`src/rtl/imem_loader_if.sv`:
```
`default_nettype none
// imem_loader_if: framed byte-stream input, instruction-memory write port and load status.
// Rev 1.0
interface imem_loader_if #(
    parameter int ADDR_W = 8
);
    logic              load_req;
    logic [7:0]        byte_in;
    logic              byte_valid;
    logic              byte_ready;
    logic              mem_we;
    logic [ADDR_W-1:0] mem_addr;
    logic [31:0]       mem_din;
    logic              cpu_rst;
    logic              busy;
    logic              done;
    logic              err;
    logic [6:0]        word_count;

    modport master (
        output load_req, byte_in, byte_valid,
        input  byte_ready, mem_we, mem_addr, mem_din, cpu_rst, busy, done, err, word_count
    );

    modport slave (
        input  load_req, byte_in, byte_valid,
        output byte_ready, mem_we, mem_addr, mem_din, cpu_rst, busy, done, err, word_count
    );
endinterface
`default_nettype wire

```
`src/rtl/imem_loader.sv`:
```
`default_nettype none
// imem_loader: assembles a LEN/DATA/CSUM byte frame into 32-bit words for instruction memory.
// Rev 1.0
module imem_loader #(
    parameter int ADDR_W        = 8,
    parameter int MAX_WORDS     = 64,
    parameter bit HOLD_ON_RESET = 1'b1
) (
    input wire           CLK,
    input wire           RST,
    imem_loader_if.slave bus
);

    localparam logic [2:0] S_IDLE  = 3'd0;
    localparam logic [2:0] S_LEN   = 3'd1;
    localparam logic [2:0] S_DATA  = 3'd2;
    localparam logic [2:0] S_WRITE = 3'd3;
    localparam logic [2:0] S_CSUM  = 3'd4;
    localparam logic [2:0] S_DONE  = 3'd5;
    localparam logic [2:0] S_ERR   = 3'd6;

    logic [2:0]        state_q, state_d;
    logic [31:0]       word_q, word_d;
    logic [1:0]        idx_q, idx_d;
    logic [7:0]        xor_q, xor_d;
    logic [6:0]        n_q, n_d;
    logic [6:0]        cnt_q, cnt_d;
    logic [ADDR_W-1:0] addr_q, addr_d;
    logic              mem_we_q, mem_we_d;
    logic              cpu_rst_q, cpu_rst_d;
    logic              busy_q, busy_d;
    logic              done_q, done_d;
    logic              err_q, err_d;

    logic ready;
    logic accept;
    logic len_bad;
    logic last_word;
    logic csum_ok;

    assign ready     = (state_q == S_LEN) || (state_q == S_DATA) || (state_q == S_CSUM);
    assign accept    = bus.byte_valid && ready;
    assign len_bad   = (bus.byte_in == 8'd0) || ({24'd0, bus.byte_in} > 32'(MAX_WORDS));
    assign last_word = ((cnt_q + 7'd1) == n_q);
    assign csum_ok   = (bus.byte_in == xor_q);

    always_ff @(posedge CLK or posedge RST) begin
        if (RST) begin
            state_q <= S_IDLE;
        end else begin
            state_q <= state_d;
        end
    end

    always_comb begin
        state_d = state_q;
        case (state_q)
            S_IDLE, S_DONE, S_ERR: begin
                if (bus.load_req) state_d = S_LEN;
            end
            S_LEN: begin
                if (accept) state_d = len_bad ? S_ERR : S_DATA;
            end
            S_DATA: begin
                if (accept && (idx_q == 2'd3)) state_d = S_WRITE;
            end
            S_WRITE: begin
                state_d = last_word ? S_CSUM : S_DATA;
            end
            S_CSUM: begin
                if (accept) state_d = csum_ok ? S_DONE : S_ERR;
            end
            default: state_d = S_IDLE;
        endcase
    end

    always_comb begin
        word_d    = word_q;
        idx_d     = idx_q;
        xor_d     = xor_q;
        n_d       = n_q;
        cnt_d     = cnt_q;
        addr_d    = addr_q;
        cpu_rst_d = cpu_rst_q;
        busy_d    = busy_q;
        done_d    = done_q;
        err_d     = err_q;
        case (state_q)
            S_IDLE, S_DONE, S_ERR: begin
                if (bus.load_req) begin
                    done_d    = 1'b0;
                    err_d     = 1'b0;
                    cnt_d     = 7'd0;
                    xor_d     = 8'd0;
                    idx_d     = 2'd0;
                    addr_d    = '0;
                    cpu_rst_d = 1'b1;
                    busy_d    = 1'b1;
                end
            end
            S_LEN: begin
                if (accept) begin
                    if (len_bad) begin
                        err_d  = 1'b1;
                        busy_d = 1'b0;
                    end else begin
                        n_d = bus.byte_in[6:0];
                    end
                end
            end
            S_DATA: begin
                if (accept) begin
                    // Little-endian lane placement: first byte of a word lands in [7:0].
                    word_d[{idx_q, 3'b000} +: 8] = bus.byte_in;
                    xor_d = xor_q ^ bus.byte_in;
                    idx_d = idx_q + 2'd1;
                end
            end
            S_WRITE: begin
                addr_d = addr_q + ADDR_W'(4);
                cnt_d  = cnt_q + 7'd1;
                idx_d  = 2'd0;
            end
            S_CSUM: begin
                if (accept) begin
                    busy_d = 1'b0;
                    if (csum_ok) begin
                        done_d    = 1'b1;
                        cpu_rst_d = 1'b0;
                    end else begin
                        err_d = 1'b1;
                    end
                end
            end
            default: begin
                busy_d = 1'b0;
            end
        endcase
        // Write strobe comes straight from a flop so it is glitch-free at the memory.
        mem_we_d = (state_d == S_WRITE);
    end

    always_ff @(posedge CLK or posedge RST) begin
        if (RST) begin
            word_q    <= 32'd0;
            idx_q     <= 2'd0;
            xor_q     <= 8'd0;
            n_q       <= 7'd0;
            cnt_q     <= 7'd0;
            addr_q    <= '0;
            mem_we_q  <= 1'b0;
            cpu_rst_q <= HOLD_ON_RESET;
            busy_q    <= 1'b0;
            done_q    <= 1'b0;
            err_q     <= 1'b0;
        end else begin
            word_q    <= word_d;
            idx_q     <= idx_d;
            xor_q     <= xor_d;
            n_q       <= n_d;
            cnt_q     <= cnt_d;
            addr_q    <= addr_d;
            mem_we_q  <= mem_we_d;
            cpu_rst_q <= cpu_rst_d;
            busy_q    <= busy_d;
            done_q    <= done_d;
            err_q     <= err_d;
        end
    end

    assign bus.byte_ready = ready;
    assign bus.mem_we     = mem_we_q;
    assign bus.mem_addr   = addr_q;
    assign bus.mem_din    = word_q;
    assign bus.cpu_rst    = cpu_rst_q;
    assign bus.busy       = busy_q;
    assign bus.done       = done_q;
    assign bus.err        = err_q;
    assign bus.word_count = cnt_q;

endmodule
`default_nettype wire

```
`src/flat_wrapper.sv`:
```
// flat-port wrapper written by rule: the top's interface ports become plain ports
module imem_loader_flat 
#(
    parameter int ADDR_W        = 8,
    parameter int MAX_WORDS     = 64,
    parameter bit HOLD_ON_RESET = 1'b1
)
  (CLK, RST, bus_load_req, bus_byte_in, bus_byte_valid, bus_byte_ready, bus_mem_we, bus_mem_addr, bus_mem_din, bus_cpu_rst, bus_busy, bus_done, bus_err, bus_word_count);
  imem_loader_if #(.ADDR_W(ADDR_W)) bus_i ();
  input wire CLK;
  input wire RST;
  input wire logic [$bits(bus_i.load_req)-1:0] bus_load_req;
  input wire logic [$bits(bus_i.byte_in)-1:0] bus_byte_in;
  input wire logic [$bits(bus_i.byte_valid)-1:0] bus_byte_valid;
  output wire logic [$bits(bus_i.byte_ready)-1:0] bus_byte_ready;
  output wire logic [$bits(bus_i.mem_we)-1:0] bus_mem_we;
  output wire logic [$bits(bus_i.mem_addr)-1:0] bus_mem_addr;
  output wire logic [$bits(bus_i.mem_din)-1:0] bus_mem_din;
  output wire logic [$bits(bus_i.cpu_rst)-1:0] bus_cpu_rst;
  output wire logic [$bits(bus_i.busy)-1:0] bus_busy;
  output wire logic [$bits(bus_i.done)-1:0] bus_done;
  output wire logic [$bits(bus_i.err)-1:0] bus_err;
  output wire logic [$bits(bus_i.word_count)-1:0] bus_word_count;
  assign bus_i.load_req = bus_load_req;
  assign bus_i.byte_in = bus_byte_in;
  assign bus_i.byte_valid = bus_byte_valid;
  assign bus_byte_ready = bus_i.byte_ready;
  assign bus_mem_we = bus_i.mem_we;
  assign bus_mem_addr = bus_i.mem_addr;
  assign bus_mem_din = bus_i.mem_din;
  assign bus_cpu_rst = bus_i.cpu_rst;
  assign bus_busy = bus_i.busy;
  assign bus_done = bus_i.done;
  assign bus_err = bus_i.err;
  assign bus_word_count = bus_i.word_count;
  imem_loader #(.ADDR_W(ADDR_W), .MAX_WORDS(MAX_WORDS), .HOLD_ON_RESET(HOLD_ON_RESET)) u_core (.CLK(CLK), .RST(RST), .bus(bus_i));
endmodule
```
`config.mk`:
```
export PLATFORM = ihp-sg13g2
export DESIGN_NAME = imem_loader_flat
export DESIGN_NICKNAME = d
export VERILOG_FILES = /design/src/rtl/imem_loader_if.sv /design/src/rtl/imem_loader.sv /design/src/flat_wrapper.sv
export SDC_FILE = /design/constraint.sdc
export NUM_CORES = 1
export LEC_CHECK = 0
export ABC_AREA = 1
export BUFFER_PORTS_ARGS = -buffer_cell sg13g2_buf_4
export CORE_ASPECT_RATIO = 1.2
export CORE_MARGIN = 25
export CORE_UTILIZATION = 52
export CTS_CLUSTER_SIZE = 7
export DETAILED_ROUTE_END_ITERATION = 10
export GPL_ROUTABILITY_DRIVEN = 0
export PLACE_DENSITY_LB_ADDON = 0.12
export SLEW_MARGIN = 10
export SYNTH_ARGS = -nofsm -noshare
export SYNTH_HDL_FRONTEND = slang
export SYNTH_SLANG_ARGS = --single-unit
```
`constraint.sdc`:
```
create_clock -name CLK -period 2 [get_ports CLK]
set_input_delay 0.1 -clock CLK [delete_from_list [all_inputs] [get_ports CLK]]
set_output_delay 0.1 -clock CLK [all_outputs]
set_load 0.005 [all_outputs]
```
==> results of run 1 <==
-- cell families after synthesis --
logic type,after synthesis
AND/OR/NAND/NOR,159
AO/OA/AOI/OAI,76
flip-flops,70
buffers and inverters,52
XOR/XNOR,12
other,1
-- where the power goes --
part	internal [uW]	switching, uW
combinational	719	732
clock	617	381
sequential	2660	251
-- placed cells by master, fill, tap and decap left out, types with 2 or more instances in the layout --
master	count
nand3_1	18
nand2_2	2
a21oi_1	18
buf_2	2
buf_1	23
xnor2_1	3
o21ai_1	55
buf_8	16
dfrbpq_1	70
nand3b_1	5
buf_4	63
nand2b_1	7
nor2_1	31
nand4_1	3
tielo	2
nor2_2	8
xor2_1	9
nand2_1	81
inv_2	3
inv_1	46
-- critical path, delay by kind of cell, from the launching register on --
family / cells / cell delay [ns]
AO/OA/AOI/OAI: 2 / 0.14
buffers and inverters: 3 / 0.36
AND/OR/NAND/NOR: 5 / 0.58
flip-flops: 1 / 0.25
-- per-stage QoR --
stage,power (uW),worst slack (ns)
finish,5370,0.548
global route,5700,0.397
CTS,5420,0.562
detailed placement,4410,0.568
global placement,4360,0.621
floorplan,3770,0.471
-- path summary, 6_finish.rpt --
| path | startpoint | endpoint | slack, ns | depth (start not counted) |
|---|---|---|---|---|
| worst max-delay path | u_core.state_q[2] | u_core.xor_q[3] | 0.55 | 10 |
| max in group asynchronous | RST | u_core.bus.mem_din[14] | 1.34 | 5 |
| worst min register to register | u_core.bus.mem_din[10] | u_core.bus.mem_din[10] | 0.30 | 2 |
| min in group asynchronous | RST | u_core.bus.busy | 0.19 | 3 |
| worst max register to register | u_core.state_q[2] | u_core.xor_q[3] | 0.55 | 10 |
| worst min-delay path | bus_byte_in[2] | u_core.xor_q[2] | 0.02 | 4 |
-- flip-flops by register name, indices dropped and copies added (netlist names) --
signal and flops:
u_core.n_q 7, u_core.state_q 3, u_core.bus.mem_din 32, u_core.xor_q 8, u_core.bus.mem_we 1, u_core.bus.cpu_rst 1, u_core.idx_q 2, u_core.bus.mem_addr 6
u_core.bus.busy 1, u_core.bus.word_count 7, u_core.bus.err 1, u_core.bus.done 1
-- layout make-up --
type / instances / area, um2 / area share (%)
clock inverter: 10 / 54.4 / 0.737
multi-input combinational: 247 / 2170 / 29.3
sequential: 70 / 3430 / 46.4
inverter: 40 / 229 / 3.10
tie: 2 / 14.5 / 0.197
clock buffer: 17 / 392 / 5.31
timing repair buffer: 88 / 1100 / 14.9
-- routing by layer --
metal | global-route usage, % | wire [um] | up-vias
Metal1 | - | - | 1445
Metal3 | 10.1 | 4730 | 34
Metal2 | 17.2 | 6420 | 1171
Metal4 | 0.0913 | 217 | 0
Metal5 | 0 | 0 | -
-- what timing repair did --
item / in CTS / in global routing
hold buffers: 1 / 0
setup buffers: 0 / 0
hold endpoints to repair: 1 / 0
==> results.md, run 1 <==
* Top-count cell post-synth: nand2_1
* CP Max Fanout at 8
* Clk buf depth at 2
* Core footprint at 0.0110 mm2
* Max Freq at 689 MHz
* Clock Latency Late Sink at 0.33 ns
* Clock root buffer: buf_4
* Hold WS at 0.0222 ns
* Routed wire length at 11400 um
* Final Cell Area at 0.00739 mm2
* TritonCTS clock tree: built
* Synth Cell Area at 0.00601 mm2
* Vias in the first global route at 2760
* Distinct cell type count after synthesis at 29
* Pwr Density at 726 mW/mm2
* CP Launch Type: flop
* Detailed-route DRC error count at 0
* Filler cell count at 549
* Skew final at 0.00589 ns
* Share of cells above drive strength 1 at 20.5%
* Sequential fraction of the synthesis area at 57.1%
* Antenna violations before repair at 0
* Clock slew at reported path FFs at 0.04 ns
* Crit Path Category: reg2reg
* Syn Area/Cell at 16.2 um2
* Area delta synth->final at 23.0%
* Setup-failing EPs final at 0
* Initial core utilization at 54.4%
* Post-CTS Resized at 0
* Area contributors post-synth: dfrbpq_1 (57%), nand2_1 (9.8%), o21ai_1 (8.3%)
* Final #Nets at 478
* Synth top area share at 57.1%
* Vias per inst at 5.59
* Max-Slew Margin vs Limit at 90.3%
* Max-slew violation count at 0
* RSZ-0062 raised after global routing: no
* Final min period at 1.45 ns
* Non-Filler Instances at 474
* Final worst-path cycle share at 72.6%
* Post-DP HPWL at 9090 um
* DR pass1 iterations at 4
* Largest net degree at the start of global routing at 17
* CP required at 2.21 ns
* Mux contribution to synthesized area at 0%
* Worst stage delay on the critical path at 0.25 ns
* Failing checks: max-fanout violations
* Flops & latches, synth at 70
* Critical-path cell list: inv_4, nor3_2, nor2_2, nand2_2, nor2_2, a21oi_2, and2_1, buf_1, buf_1, o21ai_1
* Worst-Margin Slew at 0.242 ns
* Maxcap violations at 0
* ANT nets after route at 0
* Largest family of logic cells by synthesized area: simple AND/OR/NAND/NOR gates
* H-tree depth at 4
* Worst vdd ir at 11100 uV
* Chip width at 148 um
* Yosys warning count at 1
* Outcome: complete, but fails checks
* Slowest stage cell, crit path: dfrbpq_1
* # rows at 30
* Cell Area, Placed at 0.00692 mm2
* Worst path arrival time at 1.66 ns
* Gate Count Post-Synth at 370
* IO Pins at 65
* XOR/XNOR Fraction of Synth Area at 2.90%
* Total track usage at 6.65%
* Hold Vio Cnt, Final at 0
* Drt first-iter violations at 128
* DIE HEIGHT at 168 um
* Vias post-DR at 2650
* Final setup TNS at 0 ns
* CTS sink cnt at 70
* WL/cell at 24.0 um
* Fraction of the mapped netlist area in compound gates at 11.7%
* Crit. End Element: flop
* # port buffers at 62
* Max-fanout violation count at 1
* Die area at 0.0248 mm2
* Synth area leader: dfrbpq_1
* Core Util, Final at 66.8%
* Post-Place Cells at 446
* Antenna diode count at 0
* Simple-gate share of the synthesized area at 21.5%
* First-pass GRT wire length at 18000 um
* Post-synth top cells: nand2_1 (81), dfrbpq_1 (70), o21ai_1 (55), inv_1 (36), nor2_1 (31)
* Inserted Clock Buffers at 17
* Grt total ovfl at 0
* Static Leakage at 0.280 uW
* Hold Path Class: in2reg
* Tap cells at 0
* Primary FF master, synth: dfrbpq_1
(Power assumes the default switching activity.)
==> inputs of run 2 (changes only) <==
==> constraint.sdc (replaced) <==
create_clock -name CLK -period 1.5 [get_ports CLK]
set_input_delay 0.075 -clock CLK [delete_from_list [all_inputs] [get_ports CLK]]
set_output_delay 0.075 -clock CLK [all_outputs]
set_load 0.005 [all_outputs]
==> run 2 against run 1 <==
Net effect: the run still ends with max-fanout violations unresolved; clock power is 35% higher; via count is 2.4% higher; highest routed layer unchanged; critical endpoint is now u_core.xor_q[4]; hold slack worse by 0.0070 ns; largest power group unchanged.
==> results.md, run 2 (same netlist as run 1, synthesis figures left out) <==
* CTS sink cnt at 70
* Cts hold-fix bufs at 6
* Critical-path cell list: inv_4, nor3_2, nor2_2, nand2_2, nor2_2, a21oi_2, and2_1, buf_1, buf_1, o21ai_1
* Routed wire length at 11700 um
* Final worst-path cycle share at 90.8%
* Crit Path Category: reg2reg
* Non-Filler Instances at 485
* Chip width at 148 um
* Clock Latency Late Sink at 0.33 ns
* Skew final at 0.00384 ns
* Max-fanout violation count at 1
* WL/cell at 24.1 um
* Setup ws final at 0.139 ns
* DIE HEIGHT at 168 um
* Final min period at 1.36 ns
* Worst-Margin Slew at 0.238 ns
* Vias in the first global route at 2840
* Inserted Clock Buffers at 17
* # rows at 30
* Crit. End Element: flop
* TritonCTS clock tree: built
* Setup-failing EPs final at 0
* Worst vdd ir at 14200 uV
* Clock root buffer: buf_4
* Drt first-iter violations at 195
* Die area at 0.0248 mm2
* Clk buf depth at 2
* Max Freq at 735 MHz
* Total track usage at 6.80%
* Vias post-DR at 2714
* Grt total ovfl at 0
* Post-Place Cells at 452
* Post-CTS Resized at 0
* Pre-CTS WS at 0.152 ns
* Cell Area, Placed at 0.00697 mm2
* Hold Vio Cnt, Final at 0
* ANT nets after route at 0
* Post-CTS Repair Setup Buffers at 0
* Worst path arrival time at 1.58 ns
* RSZ-0062 raised after global routing: no
* Area delta synth->final at 25.1%
* CP Max Fanout at 8
* First-pass GRT wire length at 18700 um
* Clock slew at reported path FFs at 0.03 ns
* H-tree depth at 4
* Share of cells above drive strength 1 at 20.0%
* Largest net degree at the start of global routing at 17
* Max-Slew Margin vs Limit at 90.5%
* Detailed-route DRC error count at 0
* DR pass1 iterations at 4
* Tap cells at 0
* Initial core utilization at 54.4%
* Slowest stage cell, crit path: dfrbpq_1
* Final Cell Area at 0.00751 mm2
* Antenna diode count at 0
* Most frequent cells in the layout: nand2_1 (81), dfrbpq_1 (70), buf_4 (63), o21ai_1 (55), inv_1 (45)
* Maxcap violations at 0
* CP Launch Type: flop
* Final setup TNS at 0 ns
* Failing checks: max-fanout violations
* Outcome: complete, but fails checks
* Vias per inst at 5.60
* Antenna violations before repair at 0
* Final #Nets at 489
* Max FFs per register at 32
* Static Leakage at 0.273 uW
* # port buffers at 62
* IO Pins at 65
* Worst stage delay on the critical path at 0.25 ns
* CP required at 1.71 ns
* Most common cell after layout, fill and taps aside: nand2_1
* Total power at 7220 uW
* Hold Path Class: in2reg
* Core footprint at 0.0110 mm2
* Post-DP HPWL at 9200 um
* Max-slew violation count at 0
* Pwr Density at 961 mW/mm2
## run 2: cell types whose count changed in the layout (fill, tap and decap cells not counted), sizes merged
| cell | before | now |
|---|---|---|
| dlygate4sd3 | 1 | 6 |
| buf | 104 | 110 |
## run 2: area by class of cell
type,instances,area (um2)
fillers,536,3540
tie cells,2,14.5
clock buffers,17,392
flip-flops and latches,70,3430
multi-input cells,247,2170
inverters,40,230
repair buffers,99,1220
clock inverters,10,54.4
## run 2: routing by layer
metal   wire (um)  part of all wire (%)  vias to the layer above  track usage (%)
Metal1          -                     -                     1473                -
Metal2       6760                    58                     1211             17.8
Metal3       4740                    41                       30             10.1
Metal4        198                   1.7                        0            0.128
Metal5          0                     0                        -                0
## run 2: per-stage QoR
stage,hold slack [ns],utilization [%]
2_1_floorplan,0.213,-
3_3_place_gp,0.280,63.1
3_5_place_dp,0.286,63.1
4_1_cts,0.00308,68.0
5_1_grt,0.00559,68.0
6_report,0.0152,68.0
## run 2: report_power, final
group / internal [uW] / total (uW) / switching [uW]
sequential: 3550 / 3890 / 337
combinational: 978 / 1980 / 1000
clock: 823 / 1350 / 524
total: 5350 / 7220 / 1860
## run 2: path summary, 6_finish.rpt
path                       slack, ns                  start                      to  cells after the start
max                             0.14      u_core.state_q[2]         u_core.xor_q[4]                     10
min                             0.02         bus_byte_in[7]  u_core.bus.mem_din[31]                      3
max reg2reg                     0.14      u_core.state_q[2]         u_core.xor_q[4]                     10
min reg2reg                     0.29  u_core.bus.mem_din[8]   u_core.bus.mem_din[8]                      2
max in group asynchronous       0.59                    RST         u_core.xor_q[3]                      5
min in group asynchronous       0.38                    RST       u_core.state_q[2]                      3
## run 2: worst max-delay path, delay by kind of cell (launching register included)
kind / cells / cell delay (ns)
flip-flops: 1 / 0.25
AND/OR/NAND/NOR: 5 / 0.53
AO/OA/AOI/OAI: 2 / 0.13
buffers and inverters: 3 / 0.34
==> inputs of run 3 (changes only) <==
--- a/config.mk
+++ b/config.mk
@@ -9,7 +9,7 @@
 export BUFFER_PORTS_ARGS = -buffer_cell sg13g2_buf_4
 export CORE_ASPECT_RATIO = 1.2
 export CORE_MARGIN = 25
-export CORE_UTILIZATION = 52
+export CORE_UTILIZATION = 51
 export CTS_CLUSTER_SIZE = 7
 export DETAILED_ROUTE_END_ITERATION = 10
 export GPL_ROUTABILITY_DRIVEN = 0
==> run 3 against run 2 <==
Net effect: the flow still finishes with violations (max-fanout violations); clock-buffer cell count unchanged; non-clock buffer count down 1; combinational power up 3%; via count down 1.5%; worst setup slack better by 0.018 ns; die area up 1.3%; critical path type unchanged.
==> results.md, run 3 (same netlist as run 1, synthesis figures left out) <==
* Area delta synth->final at 26.0%
* Clk buf depth at 2
* Filler cell count at 597
* Antenna diode count at 0
* Worst vdd ir at 7880 uV
* CTS sink cnt at 70
* Detailed-route DRC error count at 0
* Total track usage at 6.57%
* RR Startpoint: u_core.state_q[1]
* ANT nets after route at 0
* Vias per inst at 5.52
* Hold Vio Cnt, Final at 0
* R2R cell count at 11
* DR pass1 iterations at 4
* Most frequent cells in the layout: nand2_1 (81), dfrbpq_1 (70), buf_4 (65), o21ai_1 (55), inv_1 (45)
* Grt total ovfl at 0
* Final #Nets at 488
* Cell Area, Placed at 0.00700 mm2
* Pwr Density at 959 mW/mm2
* Final setup TNS at 0 ns
* Die area at 0.0252 mm2
* Area taken by multi-input logic gates at 0.00217 mm2
* CP required at 1.71 ns
* Largest net degree at the start of global routing at 17
* Tap cells at 0
* Clock slew at reported path FFs at 0.03 ns
* Clock Latency Late Sink at 0.33 ns
* Hold endpoint: u_core.xor_q[1]
* Share of cells above drive strength 1 at 21.3%
* Chip width at 149 um
* Max-fanout violation count at 1
* WL/cell at 24.0 um
* TritonCTS clock tree: built
* DIE HEIGHT at 169 um
* Post-DP HPWL at 8940 um
* Skew final at 0.00384 ns
* Max-slew violation count at 0
* Worst path arrival time at 1.55 ns
* Vias in the first global route at 2704
* # port buffers at 62
* Storage element area at 0.00343 mm2
* Core footprint at 0.0115 mm2
* CP Max Fanout at 8
* Max FFs per register at 32
* Max Freq at 744 MHz
* Non-Filler Instances at 484
* Final Cell Area at 0.00756 mm2
* Final min period at 1.34 ns
* Routed wire length at 11600 um
* # rows at 31
* Drt first-iter violations at 147
* CP Launch Type: flop
* R2R setup slack at 0.16 ns
* Most common cell after layout, fill and taps aside: nand2_1
* Worst-Margin Slew at 0.266 ns
* Maxcap violations at 0
* Crit Path Category: reg2reg
* H-tree depth at 4
* Hold Path Class: in2reg
* RSZ-0062 raised after global routing: no
* Antenna violations before repair at 0
* Failing checks: max-fanout violations
* Inserted Clock Buffers at 17
* Setup-failing EPs final at 0
* IO Pins at 65
* Core Util, Final at 65.6%
* Initial core utilization at 52.1%
* Outcome: complete, but fails checks
* First-pass GRT wire length at 18100 um
* Crit. End Element: flop
* Final worst-path cycle share at 89.6%
* Max-Slew Margin vs Limit at 89.4%
* Hold path start: bus_byte_in[1]
* Post-CTS Repair Setup Buffers at 0
* Hold depth at 4
* Post-Place Cells at 450
* Static Leakage at 0.297 uW
* Clock root buffer: buf_4
* R2R Path End: u_core.bus.mem_din[27]
* Vias post-DR at 2674
* Post-CTS Resized at 0
run 3: worst max-delay path, cell delays in order, from the launching register on:
cell and delay, ns:
dfrbpq_1 0.21, inv_2 0.05, nor2_2 0.09, inv_2 0.06, nor2_2 0.10, inv_2 0.07
nor2_2 0.10, inv_1 0.07, nor2_2 0.16, buf_1 0.19, nor2_1 0.06, a21oi_1 0.06
run 3: area by class of cell:
class	instances	area share, %
Timing Repair Buffer	98	16.9
Tie cell	2	0.192
Sequential cell	70	45.3
Inverter	40	3.05
Clock inverter	10	0.720
Multi-Input combinational cell	247	28.6
Clock buffer	17	5.18
run 3: per-layer routing:
layer	up-vias	wire length (um)	global-route usage, %
Metal5	-	0	0
Metal4	0	132	0.0546
Metal3	27	4870	10.2
Metal2	1180	6630	16.7
Metal1	1467	-	-
run 3: what timing repair did:
item	in CTS	in global routing
endpoints found under the setup margin	0	0
endpoints found under the hold margin	6	2
hold buffers	5	2
run 3: metrics by stage:
step	worst slack (ns)	total power [uW]	hold WS (ns)
after floorplan	0.367	5030	0.213
after global placement	0.238	5900	0.280
after CTS	0.175	7320	0.000817
after detailed placement	0.172	5960	0.284
final	0.157	7260	0.0184
after global routing	0.00726	7680	0.0122
run 3: worst max path at each step:
stage	from	endpoint	slack, ns	cells after the start
final	u_core.state_q[1]	u_core.bus.mem_din[27]	0.16	11
after global placement	u_core.state_q[2]	u_core.xor_q[5]	0.24	9
after global routing	u_core.bus.word_count[0]	u_core.state_q[2]	0.007	9
after floorplan	u_core.state_q[2]	u_core.xor_q[4]	0.37	11
after CTS	u_core.state_q[1]	u_core.bus.mem_din[27]	0.18	11
after detailed placement	u_core.state_q[1]	u_core.bus.mem_din[27]	0.17	11
run 3: report_power, final:
| part | internal [uW] | switching (uW) | total [uW] |
|---|---|---|---|
| sequential | 3550 | 341 | 3890 |
| combinational | 1040 | 986 | 2030 |
| clock | 822 | 511 | 1330 |
